===== src/rtl/pipe_delay_reg.sv =====
// WIDTH-bit, STAGES-deep retiming pipeline with per-stage valid, stall, clear/set
// and a registered count of stages currently holding valid data.
module pipe_delay_reg #(
    parameter int                 WIDTH     = 4,
    parameter int                 STAGES    = 2,
    parameter logic [WIDTH-1:0]   RESET_VAL = '0,
    parameter logic [WIDTH-1:0]   SET_VAL   = {WIDTH{1'b1}},
    localparam int                CW        = $clog2(STAGES + 1)
) (
    input  logic             clk,
    input  logic             reset_n,
    input  logic             en,
    input  logic             sclr,
    input  logic             sset,
    input  logic [WIDTH-1:0] d,
    input  logic             in_valid,
    output logic [WIDTH-1:0] q,
    output logic             out_valid,
    output logic [CW-1:0]    count,
    output logic             busy
);

    logic [WIDTH-1:0] s [STAGES];
    logic [STAGES-1:0] v;
    logic [CW:0]       count_nxt;

    // One extra bit so the add/subtract cannot wrap; the result is always 0..STAGES.
    assign count_nxt = {1'b0, count} + (CW + 1)'(in_valid) - (CW + 1)'(v[STAGES-1]);

    always_ff @(posedge clk or negedge reset_n) begin
        if (!reset_n) begin
            for (int i = 0; i < STAGES; i++) s[i] <= RESET_VAL;
            v     <= '0;
            count <= '0;
        end else if (sclr) begin
            for (int i = 0; i < STAGES; i++) s[i] <= RESET_VAL;
            v     <= '0;
            count <= '0;
        end else if (sset) begin
            for (int i = 0; i < STAGES; i++) s[i] <= SET_VAL;
            v     <= '0;
            count <= '0;
        end else if (en) begin
            s[0] <= d;
            v[0] <= in_valid;
            for (int i = 1; i < STAGES; i++) begin
                s[i] <= s[i-1];
                v[i] <= v[i-1];
            end
            count <= count_nxt[CW-1:0];
        end
    end

    assign q         = s[STAGES-1];
    assign out_valid = v[STAGES-1];
    assign busy      = (count != '0);

endmodule


===== config.mk =====
export PLATFORM = ihp-sg13g2
export DESIGN_NAME = pipe_delay_reg
export DESIGN_NICKNAME = d
export VERILOG_FILES = /design/src/rtl/pipe_delay_reg.sv
export SDC_FILE = /design/constraint.sdc
export NUM_CORES = 1
export LEC_CHECK = 0
export BUFFER_PORTS_ARGS = -buffer_cell sg13g2_buf_2
export CORE_AREA = 20 20 83 86
export CTS_CLUSTER_DIAMETER = 40
export DETAILED_ROUTE_END_ITERATION = 8
export DIE_AREA = 0 0 103 106
export GPL_TIMING_DRIVEN = 0
export PLACE_DENSITY = 0.55
export SETUP_SLACK_MARGIN = 0.2
export SYNTH_ARGS = -nofsm -noshare
export SYNTH_HDL_FRONTEND = slang
export SYNTH_SLANG_ARGS = --single-unit
export TNS_END_PERCENT = 1

===== constraint.sdc =====
create_clock -name clk -period 1.1 [get_ports clk]
set_input_delay 0.055 -clock clk [delete_from_list [all_inputs] [get_ports clk]]
set_output_delay 0.055 -clock clk [all_outputs]
set_load 0.01 [all_outputs]

===== ihp-sg13g2_excerpts/config.mk =====
# From ihp-sg13g2/config.mk (excerpt)
# The design's config.mk overrides what is set with ?=.
export DONT_USE_CELLS += \
sg13g2_lgcp_1 \
sg13g2_sighold \
sg13g2_slgcp_1 \
sg13g2_dfrbp_2
export IO_PLACER_V ?= Metal2
export IO_PLACER_H ?= Metal3
export MIN_ROUTING_LAYER    ?= Metal2
export MAX_ROUTING_LAYER    ?= Metal5

===== ihp-sg13g2_excerpts/tech.lef =====
# From ihp-sg13g2/lef/sg13g2_tech.lef (excerpt)
LAYER Metal2
  TYPE ROUTING ;
  DIRECTION VERTICAL ;
  PITCH 0.48 ;
  WIDTH 0.20 ;
END Metal2
LAYER Metal3
  TYPE ROUTING ;
  DIRECTION HORIZONTAL ;
  PITCH 0.42 ;
  WIDTH 0.20 ;
END Metal3
LAYER Metal4
  TYPE ROUTING ;
  DIRECTION VERTICAL ;
  PITCH 0.48 ;
  WIDTH 0.20 ;
END Metal4
LAYER Metal5
  TYPE ROUTING ;
  DIRECTION HORIZONTAL ;
  PITCH 0.42 ;
  WIDTH 0.20 ;
END Metal5
# From ihp-sg13g2/lef/sg13g2_stdcell.lef (excerpt)
SITE CoreSite
  CLASS CORE ;
  SIZE 0.48 BY 3.78 ;
END CoreSite

===== ihp-sg13g2_excerpts/setRC.tcl =====
# From ihp-sg13g2/setRC.tcl (excerpt)
# kohm/um and pF/um, for estimates until the routed wires are extracted.
set_layer_rc -layer Metal2 -resistance 2.53519E-03 -capacitance 1.69121E-04
set_layer_rc -layer Metal3 -resistance 1.54329E-03 -capacitance 1.82832E-04
set_layer_rc -layer Metal4 -resistance 6.31424E-04 -capacitance 1.66454E-04
set_layer_rc -layer Metal5 -resistance 6.84051E-04 -capacitance 8.57431E-05
set_wire_rc -signal -resistance 2.07259E-03 -capacitance 1.73072E-04
set_wire_rc -clock -resistance 2.48603E-03 -capacitance 1.44812E-04

===== ihp-sg13g2_excerpts/cells.lib =====
/* Excerpt of the cell library that the flow read, with its values unchanged. It holds, for a
   selection of cell families, the type with the most total area after synthesis of run 1. Some
   cells of the worst setup path after layout of run 1 are included. Some of that path's arcs have
   their delay table, in full. Where several tables fit an arc's edges, the slowest sets its delay;
   tables that set no delay on this path are left out. The other tables are samples, cut to their
   first index points. Everything else is left out. */
/* ihp-sg13g2/lib/sg13g2_stdcell_typ_1p20V_25C.lib */
library (sg13g2_stdcell_typ_1p20V_25C) {
  delay_model : table_lookup;
  capacitive_load_unit (1,pf);
  leakage_power_unit : "1pW";
  time_unit : "1ns";
  voltage_unit : "1V";
  input_threshold_pct_fall : 50;
  input_threshold_pct_rise : 50;
  nom_temperature : 25;
  nom_voltage : 1.2;
  output_threshold_pct_fall : 50;
  output_threshold_pct_rise : 50;
  slew_lower_threshold_pct_fall : 20;
  slew_lower_threshold_pct_rise : 20;
  slew_upper_threshold_pct_fall : 80;
  slew_upper_threshold_pct_rise : 80;
  operating_conditions (sg13g2_stdcell_typ_1p20V_25C) {
    process : 1;
    temperature : 25;
    voltage : 1.2;
  }
  power_lut_template (POWER_7x7ds1) {
    variable_1 : input_transition_time;
    variable_2 : total_output_net_capacitance;
  }
  lu_table_template (TIMING_DELAY_7x7ds1) {
    variable_1 : input_net_transition;
    variable_2 : total_output_net_capacitance;
  }
  power_lut_template (passive_POWER_7x1ds1) {
    variable_1 : input_transition_time;
  }
  cell (sg13g2_a21oi_1) {
    area : 9.072;
    cell_leakage_power : 114.477;
    pin (Y) {
      direction : "output";
      function : "!((A1*A2)+B1)";
      timing () {
        related_pin : "A2";
        timing_sense : negative_unate;
        timing_type : combinational;
        cell_fall (TIMING_DELAY_7x7ds1) {
          index_1 ("0.0186, 0.0966, 0.174, 0.3294, 0.6408, 1.263, 2.5074");
          index_2 ("0.001, 0.0234, 0.039, 0.0648, 0.108, 0.18, 0.3");
          values ( \
            "0.0437264, 0.138243, 0.202253, 0.307777, 0.484323, 0.777835, 1.26719", \
            "0.0725252, 0.175583, 0.240124, 0.345771, 0.522307, 0.816419, 1.30523", \
            "0.0914559, 0.207923, 0.275062, 0.381905, 0.558629, 0.85247, 1.34211", \
            "0.117786, 0.261257, 0.336195, 0.449849, 0.629933, 0.924408, 1.41415", \
            "0.153592, 0.344823, 0.436272, 0.566693, 0.762833, 1.06775, 1.55973", \
            "0.200996, 0.46861, 0.587389, 0.752247, 0.983912, 1.32493, 1.84301", \
            "0.265774, 0.637842, 0.805929, 1.027, 1.32473, 1.73945, 2.33171" \
          );
        }
      }
    }
    pin (A1) {
      direction : "input";
      capacitance : 0.00301392;
    }
    pin (A2) {
      direction : "input";
      capacitance : 0.00304949;
    }
    pin (B1) {
      direction : "input";
      capacitance : 0.00287829;
    }
  }
  cell (sg13g2_buf_1) {
    area : 7.2576;
    pin (X) {
      direction : "output";
      function : "A";
      timing () {
        related_pin : "A";
        timing_sense : positive_unate;
        timing_type : combinational;
        cell_rise (TIMING_DELAY_7x7ds1) {
          index_1 ("0.0186, 0.0966, 0.174, 0.3294, 0.6408, 1.263, 2.5074");
          index_2 ("0.001, 0.0234, 0.039, 0.0648, 0.108, 0.18, 0.3");
          values ( \
            "0.0497009, 0.115315, 0.158891, 0.230819, 0.350969, 0.551218, 0.884669", \
            "0.0829743, 0.149228, 0.192875, 0.26469, 0.385024, 0.585176, 0.91895", \
            "0.103788, 0.170779, 0.214343, 0.286279, 0.406452, 0.606907, 0.940268", \
            "0.132908, 0.202704, 0.246186, 0.317797, 0.437829, 0.63809, 0.971759", \
            "0.172056, 0.249008, 0.292117, 0.363637, 0.483223, 0.683356, 1.01661", \
            "0.224761, 0.315172, 0.358203, 0.429152, 0.5489, 0.747993, 1.08054", \
            "0.295565, 0.406667, 0.45348, 0.525325, 0.64542, 0.845755, 1.1786" \
          );
        }
      }
    }
    pin (A) {
      direction : "input";
      capacitance : 0.00226339;
    }
  }
  cell (sg13g2_dfrbpq_1) {
    area : 48.9888;
    cell_leakage_power : 510.516;
    pin (Q) {
      direction : "output";
      function : "IQ";
    }
    pin (CLK) {
      direction : "input";
      capacitance : 0.00276968;
      internal_power () {
        rise_power (passive_POWER_7x1ds1) {
          index_1 ("0.0186, 0.0966");
          values ( \
            "0.0110468, 0.0106605" \
          );
        }
      }
    }
    pin (D) {
      direction : "input";
      capacitance : 0.00141962;
    }
    pin (RESET_B) {
      direction : "input";
      capacitance : 0.00508666;
    }
    ff (IQ,IQN) {
      clear : "RESET_B'";
      clocked_on : "CLK";
      next_state : "D";
    }
  }
  cell (sg13g2_mux2_1) {
    area : 18.144;
    cell_leakage_power : 246.339;
    pin (X) {
      direction : "output";
      function : "(!S*A0)+(S*A1)";
    }
    pin (A0) {
      direction : "input";
      capacitance : 0.00278055;
    }
    pin (A1) {
      direction : "input";
      capacitance : 0.00288461;
    }
    pin (S) {
      direction : "input";
      capacitance : 0.00505031;
    }
  }
  cell (sg13g2_nand2b_1) {
    area : 9.072;
    cell_leakage_power : 128.618;
    pin (Y) {
      direction : "output";
      function : "!(!A_N*B)";
    }
    pin (A_N) {
      direction : "input";
      capacitance : 0.00224218;
    }
    pin (B) {
      direction : "input";
      capacitance : 0.00302537;
    }
  }
  cell (sg13g2_o21ai_1) {
    area : 9.072;
    cell_leakage_power : 126.64;
    pin (Y) {
      direction : "output";
      function : "!((A1+A2)*B1)";
      timing () {
        related_pin : "B1";
        timing_sense : negative_unate;
        timing_type : combinational;
        when : "(!A1 * A2)";
        cell_rise (TIMING_DELAY_7x7ds1) {
          index_1 ("0.0186, 0.0966, 0.174, 0.3294, 0.6408, 1.263, 2.5074");
          index_2 ("0.001, 0.0234, 0.039, 0.0648, 0.108, 0.18, 0.3");
          values ( \
            "0.0262113, 0.103863, 0.156151, 0.242507, 0.386914, 0.627693, 1.0289", \
            "0.049992, 0.147256, 0.200681, 0.287231, 0.43188, 0.672791, 1.0747", \
            "0.0625123, 0.18345, 0.241251, 0.329751, 0.474512, 0.715363, 1.11694", \
            "0.0802571, 0.241576, 0.311932, 0.411152, 0.56194, 0.803997, 1.20556", \
            "0.103777, 0.328262, 0.421662, 0.547293, 0.722422, 0.979961, 1.38616", \
            "0.13537, 0.446501, 0.576663, 0.744918, 0.972709, 1.28196, 1.72688", \
            "0.176977, 0.604649, 0.788552, 1.02673, 1.33513, 1.7471, 2.29607" \
          );
        }
      }
      internal_power () {
        related_pin : "B1";
        rise_power (POWER_7x7ds1) {
          index_1 ("0.0186, 0.0966, 0.174");
          index_2 ("0.001, 0.0234");
          values ( \
            "0.00172614, 0.00224959", \
            "0.00156982, 0.00200902", \
            "0.00172095, 0.00186158" \
          );
        }
      }
    }
    pin (A1) {
      direction : "input";
      capacitance : 0.00337155;
    }
    pin (A2) {
      direction : "input";
      capacitance : 0.0033406;
    }
    pin (B1) {
      direction : "input";
      capacitance : 0.00320963;
    }
  }
}

## Yosys cells after proc, flatten, opt, wreduce, memory -nomap -nowiden

Index checks and enable logic that the tools add are counted.

- Muxes and demuxes: 9
- $add $sub $neg: 2
- Reduce and logical (&&, ||, !) cells: 2

Operators by type and width:

| operator | number |
|---|---|
| $mux 8 | 3 |
| $mux 2 | 6 |
| $reduce_bool 3->1 | 1 |
| $add 2x1->2 | 1 |
| $reduce_bool 2->1 | 1 |
| $sub 2x1->2 | 1 |

- Output and inout port bits: 8
- Register bits: 12
- Logic and storage cells: 17
- Input bits: 10

## Longest topological paths before layout

Gate-level depths: netlist of run 1.

- Word-level depth: 5
- Depth in mapped cells: 5
- Depth with buffers taken out: 3

## Worst setup path after synthesis of run 1

OpenSTA, ideal clock, no wires.

- Kind: register to register
- Start point: register v[1]
- End point: register count[0]
- Clock period less this slack: 0.679 ns
- Library setup time: 0.122 ns
- Data arrival time: 0.557 ns
- Path buffers: 0
- Stages on the path, launching flop included: 4
- Required time: 0.978 ns
- Path slack: 0.421 ns
- Cell sequence: dfrbpq_1 nor2b_2 o21ai_1 mux2_1

- Word-level cells in the longest chain between the ends: 4

RTL lines:

| item | RTL line | source |
|---|---|---|
| start, declared | 24 | `logic [STAGES-1:0] v;` |
| start signal, assigned by index | 48 | `v[i] <= v[i-1];` |
| $sub 2x1->2 | 28 | `assign count_nxt = {1'b0, count} + (CW + 1)'(in_valid) - (CW + 1)'(v[STAGES-1]);` |
| $mux 2 | 43 | `end else if (en) begin` |
| $mux 2 | 39 | `end else if (sset) begin` |
| $mux 2 | 35 | `end else if (sclr) begin` |
| end signal, assigned | 50 | `count <= count_nxt[CW-1:0];` |
| end, declared | 19 | `output logic [CW-1:0] count,` |

Every way passes these cells. The select of a mux whose other input is x is not followed.
A chain may end at the register's enable or synchronous reset.

## Worst setup path in the final report of run 1

- Start point: input port en
- End point: register s[4] (netlist bit)

- Word-level cells in the longest chain between the ends: 1

RTL lines:

| item | RTL line | source |
|---|---|---|
| start, declared | 12 | `input logic en,` |
| $reduce_bool 3->1 (no source line) | - |  |
| end signal, assigned by index | 47 | `s[i] <= s[i-1];` |
| end, declared | 23 | `logic [WIDTH-1:0] s [STAGES];` |

Every way passes these cells.

## Cells and area after synthesis of run 1, for the excerpt's cell types

Cells by type:

| cell | number | area (um^2) |
|---|---|---|
| dfrbpq_1 | 12 | 587.9 |
| o21ai_1 | 9 | 81.6 |
| a21oi_1 | 8 | 72.6 |
| nand2b_1 | 8 | 72.6 |
| mux2_1 | 3 | 54.4 |
| buf_1 | 4 | 29.0 |
| types not in the excerpt (11) | 18 | 206.8 |
| total | 62 | 1,104.9 |

## Slew, load and delay along the final worst setup path of run 1

With extracted wires. A load is pins plus wire; the timer also models wire resistance, so a delay can differ from the table's value at that load.

- Kind: input to register
- Input arrival: 0.0550 ns

Arc by arc:

| cell | arc | transitions | input wire delay (ns) | input slew (ns) | output load (pF) | cell delay (ns) | arrival at the output (ns) |
|---|---|---|---|---|---|---|---|
| buf_2 | A->X | rise->rise | 0.0000 | 0.0001 | 0.0165 | 0.0706 | 0.1257 |
| buf_8 | A->X | rise->rise | 0.0003 | 0.0430 | 0.0174 | 0.0741 | 0.2001 |
| buf_1 | A->X | rise->rise | 0.0001 | 0.0231 | 0.0463 | 0.1809 | 0.3811 |
| buf_8 | A->X | rise->rise | 0.0005 | 0.1932 | 0.0154 | 0.1286 | 0.5101 |
| buf_1 | A->X | rise->rise | 0.0002 | 0.0296 | 0.0365 | 0.1564 | 0.6668 |
| nand2b_1 | B->Y | rise->fall | 0.0004 | 0.1540 | 0.0051 | 0.0933 | 0.7604 |
| o21ai_1 | B1->Y | fall->rise | 0.0000 | 0.0563 | 0.0047 | 0.0522 | 0.8127 |
| a21oi_1 | A2->Y | rise->fall | 0.0000 | 0.0936 | 0.0043 | 0.0864 | 0.8991 |

- Data arrival time: 0.8992 ns
- Required time: 1.1520 ns
- Path slack: 0.2528 ns

==> results of run 1 <==
[flip-flops by register name (all words and copies together), names as in the netlist]
signal,flops
q,4
s,4
count,2
v,2
[critical path: stages]
cell	delay, ns
buf_2	0.07
buf_8	0.07
buf_1	0.18
buf_8	0.13
buf_1	0.16
nand2b_1	0.09
o21ai_1	0.05
a21oi_1	0.09
[synth_stat cells]
| master | instances |
|---|---|
| buf_1 | 4 |
| buf_8 | 2 |
| mux2_2 | 1 |
| buf_2 | 1 |
| nor2_1 | 1 |
| a21oi_1 | 8 |
| o21ai_1 | 9 |
| nor3_1 | 2 |
| or2_1 | 1 |
| nand2b_1 | 8 |
| dfrbpq_1 | 12 |
| mux2_1 | 3 |
| inv_1 | 1 |
| a22oi_1 | 1 |
| nor2b_2 | 2 |
| and2_1 | 5 |
| nor2b_1 | 1 |
[kinds of logic (layout without fill, tap and decap cells)]
family / after synthesis / after routing
simple gates: 20 / 20
compound gates: 18 / 18
flops: 12 / 12
buf+inv: 8 / 33
mux: 4 / 4
[cell type report]
type	instances	area, um^2	share of cell area (%)
Clock buffer	3	27.2	2.06
Timing Repair Buffer	22	191	14.4
Multi-Input combinational cell	42	426	32.2
Inverter	1	5.44	0.412
Sequential cell	12	588	44.4
Buffer	7	85.3	6.45
[routing by layer]
| layer | routed length (um) | vias up | track usage, % |
|---|---|---|---|
| Metal1 | - | 267 | - |
| Metal2 | 1000 | 209 | 6.99 |
| Metal3 | 1040 | 2 | 4.84 |
| Metal4 | 8 | 0 | 0 |
| Metal5 | 0 | - | 0 |
[through the flow]
stage / util (%) / setup slack, ns / area, um^2 / hold WS, ns / cells
2_1_floorplan: - / 0.421 / 1100 / 0.152 / 62
3_3_place_gp: 33.4 / 0.413 / 1260 / 0.280 / 79
3_5_place_dp: 34.3 / 0.0661 / 1300 / 0.273 / 84
4_1_cts: 35.0 / 0.255 / 1320 / 0.0877 / 87
5_1_grt: 35.0 / 0.212 / 1320 / 0.0911 / 87
6_report: 35.0 / 0.253 / 1320 / 0.0837 / 87
[worst paths after layout]
check | start | end | slack (ns)
setup / recovery | en | s[4] | 0.25
hold / removal | sclr | s[7] | 0.08
setup reg to reg | v[1] | count[1] | 0.40
hold reg to reg | q[1] | q[1] | 0.36
max in group asynchronous | reset_n | q[1] | 0.76
min in group asynchronous | reset_n | q[3] | 0.20
[power by group through the flow]
stage          sequential [uW]  clock (uW)  combinational (uW)
6_report                   614         143                95.6
5_1_grt                    615         162                 106
4_1_cts                    614         146                97.6
3_5_place_dp               625           0                96.9
3_3_place_gp               625           0                91.2
2_1_floorplan              624           0                55.1
==> flow_summary.json, run 1 <==
{
  "drv_fanout": 0,
  "path_clk_slew_ns": 0.07,
  "cp.required_ns": 1.15,
  "h-tree-depth": 1,
  "synth_top_cell_by_area": "dfrbpq_1",
  "holdPathStages": 3,
  "rsz0062_at_grt": "no",
  "drcViolationCount": 0,
  "critPathKind": "input pin to register",
  "ys_types": 17,
  "area_delta_synth_final_pct": 19.7,
  "leakage_uw": 0.155,
  "cts_made_buffers": 3,
  "synth_comb_area_leader": "simple AND/OR/NAND/NOR gates",
  "drive_gt1_share_pct": 29.9,
  "drt-initial-drc-count": 13,
  "p_comb_share_pct": 11.2,
  "status": "finished clean",
  "coreArea_um2": 3770,
  "clkSinkCount": 12,
  "fillers": 274,
  "via_per_inst": 5.49,
  "synth_top_area_share_pct": 53.2,
  "grt_pass1_wl_um": 3360,
  "die-area_um2": 10900,
  "synth_compound_area_share_pct": 14.9,
  "place_hpwl_um": 1640,
  "io_pins": 18,
  "num_vias": 478,
  "setup_viol": 0,
  "clkPwrFrac_pct": 16.7,
  "grt_max_degree": 9,
  "skew_ns": 0.00482,
  "hold_viol": 0,
  "hold_buffers": 0,
  "dieHeight_um": 106,
  "clock_path_buffers": 2,
  "wl_per_cell_um": 23.6,
  "netSwitchingPower_uw": 140,
  "hold_path_class": "input pin to register",
  "finalSetupTns_ns": 0,
  "insertedDiodeCount": 0,
  "syn_area_um2": 1100,
  "postCtsSetupRepairBufs": 0,
  "synth_seq_cells": 12,
  "syn_area_per_cell_um2": 17.8,
  "drtAntennaViolNets": 0,
  "grt_usage_pct": 2.88,
  "synth_area_leaders": "dfrbpq_1, o21ai_1, a21oi_1",
  "start_kind": "input pin",
  "drv_slew": 0,
  "syn_inst": 62,
  "grt_pass1_vias": 546,
  "cts_tree": "built",
  "drv_cap": 0,
  "start_util_pct": 29.3,
  "synth_warnings": 1,
  "synthMuxAreaShare_pct": 6.73,
  "power.switching_fraction_pct": 16.4,
  "ir_worst_vdd_mv": 1.70,
  "synth-simple-area-share_pct": 16.9,
  "dr.pass1.iters": 4,
  "min_period_over_period_pct": 77.0,
  "postSynthNetCount": 72,
  "nets": 99,
  "antenna_found_initial": 0,
  "arrival_ns": 0.90,
  "layout_common_cells": "buf_2, dfrbpq_1, o21ai_1, buf_1",
  "powerDensity_nw_per_um2": 645,
  "reg2reg_depth": 3,
  "tap_cells": 0,
  "layout_commonest_cell": "buf_2",
  "max_freq_mhz": 1180,
  "min_period_ns": 0.847,
  "end_kind": "register",
  "p_total_uw": 852,
  "cts_resized": 0,
  "drt_wl_total_um": 2050,
  "overflow": 0,
  "crit_fanout": 8,
  "fp.dieW_um": 103,
  "clock_latency_ns": 0.17,
  "synthXorXnorAreaFrac_pct": 0,
  "worst_pin_slew_ns": 0.233,
  "ys_seq_area_share_pct": 53.2,
  "portBuffers": 17,
  "intPower_uw": 712,
  "relSlewSlack_pct": 90.7,
  "gp_congestion": 0.495,
  "fp-row-count": 16,
  "cts_root_buf": "buf_2",
  "sequentialPowerShare_pct": 72.1
}
(Power assumes the default switching activity.)
==> inputs of run 2 (changes only) <==
--- a/config.mk
+++ b/config.mk
@@ -5,13 +5,14 @@
 export SDC_FILE = /design/constraint.sdc
 export NUM_CORES = 1
 export LEC_CHECK = 0
+export ABC_AREA = 1
 export BUFFER_PORTS_ARGS = -buffer_cell sg13g2_buf_2
 export CORE_AREA = 20 20 83 86
 export CTS_CLUSTER_DIAMETER = 40
 export DETAILED_ROUTE_END_ITERATION = 8
 export DIE_AREA = 0 0 103 106
 export GPL_TIMING_DRIVEN = 0
-export PLACE_DENSITY = 0.55
+export PLACE_DENSITY = 0.56
 export SETUP_SLACK_MARGIN = 0.2
 export SYNTH_ARGS = -nofsm -noshare
 export SYNTH_HDL_FRONTEND = slang
==> constraint.sdc (replaced) <==
create_clock -name clk -period 0.8 [get_ports clk]
set_input_delay 0.04 -clock clk [delete_from_list [all_inputs] [get_ports clk]]
set_output_delay 0.04 -clock clk [all_outputs]
set_load 0.01 [all_outputs]
==> run 2 against run 1 <==
Against the previous run:
- critical path depth is 2 lower
- clock skew is 0.0038 ns lower
- global-route usage is 0.058 points higher
- register-to-register slack worse by 0.29 ns
- sequential power is 40% higher
- via count is 13% higher
- setup slack worse by 0.14 ns
- cell count is 18% higher
- clock-buffer cell count is 1 higher
- combinational power is 38% higher
- die area stayed put
- hold slack worse by 0.025 ns
- largest cell class unchanged
- largest power group unchanged
==> flow_summary.json, run 2 <==
{
  "drcViolationCount": 0,
  "dieHeight_um": 106,
  "start_util_pct": 30.2,
  "r2r-end": "count[1]",
  "max_freq_mhz": 1450,
  "syn_area_um2": 1140,
  "synth_seq_cells": 12,
  "worst_pin_slew_ns": 0.233,
  "coreArea_um2": 3770,
  "tap_cells": 0,
  "synth-simple-area-share_pct": 19.4,
  "drv_cap": 0,
  "postLayoutCellArea_um2": 1460,
  "rsz0062_at_grt": "yes",
  "synthMuxAreaShare_pct": 0,
  "grt_pass1_vias": 604,
  "die-area_um2": 10900,
  "synth_top_area_share_pct": 51.5,
  "grt_pass1_wl_um": 3480,
  "cts_made_buffers": 3,
  "r2r_start": "count[0]",
  "syn_area_per_cell_um2": 15.4,
  "placed_cell_area_um2": 1360,
  "synth_top_cell_by_area": "dfrbpq_1",
  "insertedDiodeCount": 0,
  "ys_top_cells_by_count": "o21ai_1, nand2_1, dfrbpq_1",
  "via_per_inst": 5.26,
  "wl_per_cell_um": 20.3,
  "cts_root_buf": "buf_2",
  "clkSinkCount": 12,
  "relSlewSlack_pct": 90.7,
  "dr.pass1.iters": 4,
  "crit_fanout": 4,
  "rrSetupSlack_ns": 0.11,
  "numPlacedInstances": 96,
  "whs_endpoint": "v[0]",
  "synthFlopType": "dfrbpq_1",
  "powerDensity_nw_per_um2": 824,
  "synth_compound_area_share_pct": 15.1,
  "grt_usage_pct": 2.94,
  "min_period_over_period_pct": 86.2,
  "num_vias": 542,
  "area_delta_synth_final_pct": 28.1,
  "critPathKind": "register to register",
  "setup_viol": 0,
  "synth_comb_area_leader": "simple AND/OR/NAND/NOR gates",
  "syn_inst": 74,
  "fp.dieW_um": 103,
  "fp-row-count": 16,
  "portBuffers": 16,
  "ys_seq_area_share_pct": 51.5,
  "h-tree-depth": 1,
  "synthXorXnorAreaFrac_pct": 3.82,
  "instances_no_fill": 103,
  "clock_path_buffers": 2,
  "arrival_ns": 0.75,
  "leakage_uw": 0.149,
  "nets": 114,
  "drtAntennaViolNets": 0,
  "hold_path_class": "input pin to register",
  "min-delay-start": "in_valid",
  "synth_warnings": 1,
  "antenna_found_initial": 0,
  "whs_ns": 0.0586,
  "drt-initial-drc-count": 17,
  "holdPathStages": 3,
  "io_pins": 18,
  "status": "finished clean",
  "place_hpwl_um": 1650,
  "drive_gt1_share_pct": 35.0,
  "hold_buffers": 0,
  "hold_viol": 0,
  "cts_tree": "built",
  "synth_area_leaders": "dfrbpq_1, o21ai_1, nand2_1",
  "reg2reg_depth": 6,
  "layout_common_cells": "o21ai_1, buf_2, nand2_1",
  "cp.required_ns": 0.86,
  "postSynthNetCount": 84,
  "min_period_ns": 0.689,
  "clock_latency_ns": 0.17,
  "ir_worst_vdd_mv": 7.35,
  "end_kind": "register",
  "grt_max_degree": 9,
  "synthMostInstantiatedCell": "o21ai_1",
  "start_kind": "register",
  "skew_ns": 0.00105,
  "overflow": 0,
  "final_core_util_pct": 38.8,
  "gp_congestion": 0.499,
  "drv_slew": 0,
  "ys_types": 15,
  "path_clk_slew_ns": 0.07,
  "drv_fanout": 0,
  "drt_wl_total_um": 2090
}
## run 2: cell types whose count changed after synthesis, moves of 2 or more
cell and change:
nand2b_1 -8, nand3_1 +3, xnor2_1 +2, nor3_1 -2
a21oi_1 -8, inv_1 +5, and2_1 -5, o21ai_1 +10
nand2_2 +2, mux2_1 -3, nor2b_2 -2, nand2_1 +18
## run 2: worst max path at each step
stage | startpoint | to | slack, ns
finish | count[0] | count[1] | 0.11
global route | v[1] | count[1] | 0.05
CTS | v[1] | count[1] | 0.09
detailed placement | sclr | s[4] | -0.40
global placement | sclr | q[3] | 0.002
floorplan | sset | q[3] | 0.13
## run 2: repair_timing
action                     in CTS  in global routing
setup endpoints to repair      13                 14
pin swaps                       4                  1
gates resized for setup        10                  2
setup buffers                   2                  1
## run 2: where the power goes
part	switching (uW)	internal [uW]
logic	61.2	70.5
registers	13.3	844
clock network	126	89.1
## run 2: layout make-up
class	count	area, um^2
fill	260	2310
sequential	12	591
multi-input combinational	49	448
timing repair buffer	25	249
buffer	6	98.0
inverter	7	41.7
clock buffer	4	34.5
## run 2: metal layers
| metal | GRT usage [%] | vias up | wire (um) |
|---|---|---|---|
| Metal1 | - | 301 | - |
| Metal5 | 0 | - | 0 |
| Metal2 | 7.17 | 235 | 1070 |
| Metal3 | 4.90 | 6 | 991 |
| Metal4 | 0 | 0 | 23 |
## run 2: cells by family (layout without fill, tap and decap cells)
logic type / after synthesis / in the layout
XOR/XNOR: 3 / 3
AO/OA/AOI/OAI: 19 / 19
flip-flops: 12 / 12
buffers and inverters: 13 / 42
AND/OR/NAND/NOR: 27 / 27
## run 2: metrics by stage
step | setup slack (ns) | total power [uW] | TNS [ns]
floorplan | 0.135 | 938 | 0
global route | 0.0478 | 1250 | 0
finish | 0.111 | 1200 | 0
global placement | 0.00171 | 987 | 0
CTS | 0.0945 | 1210 | 0
detailed placement | -0.403 | 995 | -3.36
## run 2: worst max-delay path: stages, from the launching register on
cell,delay [ns]
dfrbpq_2,0.22
inv_2,0.05
nand2_2,0.06
xnor2_1,0.09
nand2_1,0.04
nand3_1,0.07
nand2_1,0.04
==> inputs of run 3 (changes only) <==
--- a/config.mk
+++ b/config.mk
@@ -7,10 +7,10 @@
 export LEC_CHECK = 0
 export ABC_AREA = 1
 export BUFFER_PORTS_ARGS = -buffer_cell sg13g2_buf_2
-export CORE_AREA = 20 20 83 86
+export CORE_AREA = 18 18 81 84
 export CTS_CLUSTER_DIAMETER = 40
 export DETAILED_ROUTE_END_ITERATION = 8
-export DIE_AREA = 0 0 103 106
+export DIE_AREA = 0 0 99 102
 export GPL_TIMING_DRIVEN = 0
 export PLACE_DENSITY = 0.56
 export SETUP_SLACK_MARGIN = 0.2
==> run 3 against run 2 <==
Against the previous run:
- hold slack better by 0.0027 ns
- flip-flop and latch count stayed put
- die area is 7.5% lower
- critical path type unchanged
- cell area is 0.74% higher
==> flow_summary.json, run 3 (synthesis gave the netlist of run 2 again) <==
{
  "clock_path_buffers": 2,
  "fillers": 286,
  "max_freq_mhz": 1400,
  "cts_made_buffers": 3,
  "num_vias": 539,
  "p_comb_share_pct": 11.0,
  "numPlacedInstances": 96,
  "multi_input_area_um2": 448,
  "rrSetupSlack_ns": 0.09,
  "start_util_pct": 28.5,
  "min_period_over_period_pct": 89.1,
  "grt_max_degree": 9,
  "drcViolationCount": 0,
  "drt_wl_total_um": 2210,
  "layout_common_cells": "o21ai_1, buf_2, nand2_1",
  "relSlewSlack_pct": 90.8,
  "place_hpwl_um": 1670,
  "worst_pin_slew_ns": 0.229,
  "portBuffers": 16,
  "clkPwrFrac_pct": 18.0,
  "critPathKind": "register to register",
  "fp.dieW_um": 99,
  "wl_metal3_um": 1070,
  "drt-metal2-wl_um": 1120,
  "drive_gt1_share_pct": 34.6,
  "overflow": 0,
  "setup_viol": 0,
  "whs_endpoint": "v[0]",
  "setup_slack_ns": 0.0870,
  "dieHeight_um": 102,
  "drv_slew": 0,
  "hold_viol": 0,
  "min-delay-start": "in_valid",
  "antenna_found_initial": 0,
  "rsz0062_at_grt": "yes",
  "status": "finished clean",
  "hold_path_class": "input pin to register",
  "gp_congestion": 0.490,
  "seq_area_um2": 591,
  "clkSinkCount": 12,
  "place_ws_ns": -0.407,
  "tap_cells": 0,
  "holdPathStages": 3,
  "drtAntennaViolNets": 0,
  "r2r-end": "count[1]",
  "end_kind": "register",
  "start_kind": "register",
  "grt_usage_pct": 3.37,
  "skew_ns": 0.00111,
  "grt_pass1_vias": 610,
  "path_clk_slew_ns": 0.07,
  "dr.pass1.iters": 3,
  "ir_worst_vdd_mv": 6.54,
  "grt_pass1_wl_um": 3630,
  "reg2reg_depth": 5,
  "leakage_uw": 0.162,
  "insertedDiodeCount": 0,
  "via_per_inst": 5.18,
  "coreArea_um2": 4010,
  "h-tree-depth": 1,
  "drv_cap": 0,
  "drt-initial-drc-count": 25,
  "netSwitchingPower_uw": 203,
  "route.metal4.wl_um": 11,
  "area_delta_synth_final_pct": 29.1,
  "whs_ns": 0.0613,
  "io_pins": 18,
  "finalSetupTns_ns": 0,
  "min_period_ns": 0.713,
  "crit_fanout": 4,
  "clock_latency_ns": 0.17,
  "sequentialPowerShare_pct": 71.1,
  "p_total_uw": 1210,
  "cp.required_ns": 0.86,
  "intPower_uw": 1000,
  "wl_per_cell_um": 21.2,
  "die-area_um2": 10100,
  "drv_fanout": 0,
  "arrival_ns": 0.78,
  "r2r_start": "count[0]",
  "powerDensity_nw_per_um2": 819,
  "instances_no_fill": 104,
  "fp-row-count": 17,
  "nets": 115,
  "cts_tree": "built",
  "cts_root_buf": "buf_2",
  "power.switching_fraction_pct": 16.9
}
## run 3: metal layers
| metal | vias up | global-route usage [%] | part of all wire [%] |
|---|---|---|---|
| Metal1 | 306 | - | - |
| Metal2 | 227 | 7.90 | 51 |
| Metal3 | 6 | 5.76 | 49 |
| Metal4 | 0 | 0 | 0.50 |
| Metal5 | - | 0 | 0 |
## run 3: power groups by stage
stage	clock network (uW)	registers, uW	logic [uW]
after floorplan	0	871	67.1
after global placement	0	872	114
after detailed placement	0	873	123
after CTS	225	857	134
after global routing	245	859	148
final	217	858	133
## run 3: through the flow
step           area, um^2  util, %
2_1_floorplan        1170        -
3_3_place_gp         1310     32.8
3_5_place_dp         1360     33.8
4_1_cts              1470     36.6
5_1_grt              1470     36.7
6_report             1470     36.7
## run 3: area by class of cell
| cell class | count | area share (%) |
|---|---|---|
| flip-flops and latches | 12 | 40.1 |
| multi-input cells | 49 | 30.4 |
| repair buffers | 26 | 17.4 |
| plain buffers | 6 | 6.65 |
| inverters | 7 | 3.08 |
| clock buffers | 4 | 2.34 |
## run 3: worst max-delay path by stage
stage | start | to | slack, ns
2_1_floorplan | sset | q[3] | 0.13
3_3_place_gp | sclr | q[3] | 0.003
3_5_place_dp | sclr | s[4] | -0.41
4_1_cts | v[1] | count[1] | 0.09
5_1_grt | count[0] | count[1] | 0.02
6_report | count[0] | count[1] | 0.09
## run 3: timing repair
action / 4_1_cts / 5_1_grt
setup buffers: 4 / 0
gates resized for setup: 11 / 2
hold buffers: 0 / 0
pin swaps: 1 / 3
setup endpoints to repair: 13 / 16
## run 3: critical path: stages (launching register included)
cell and delay, ns:
dfrbpq_2 0.24, xor2_1 0.14, nand2_2 0.09, nand2_2 0.03, nand3_1 0.06, nand2_1 0.04
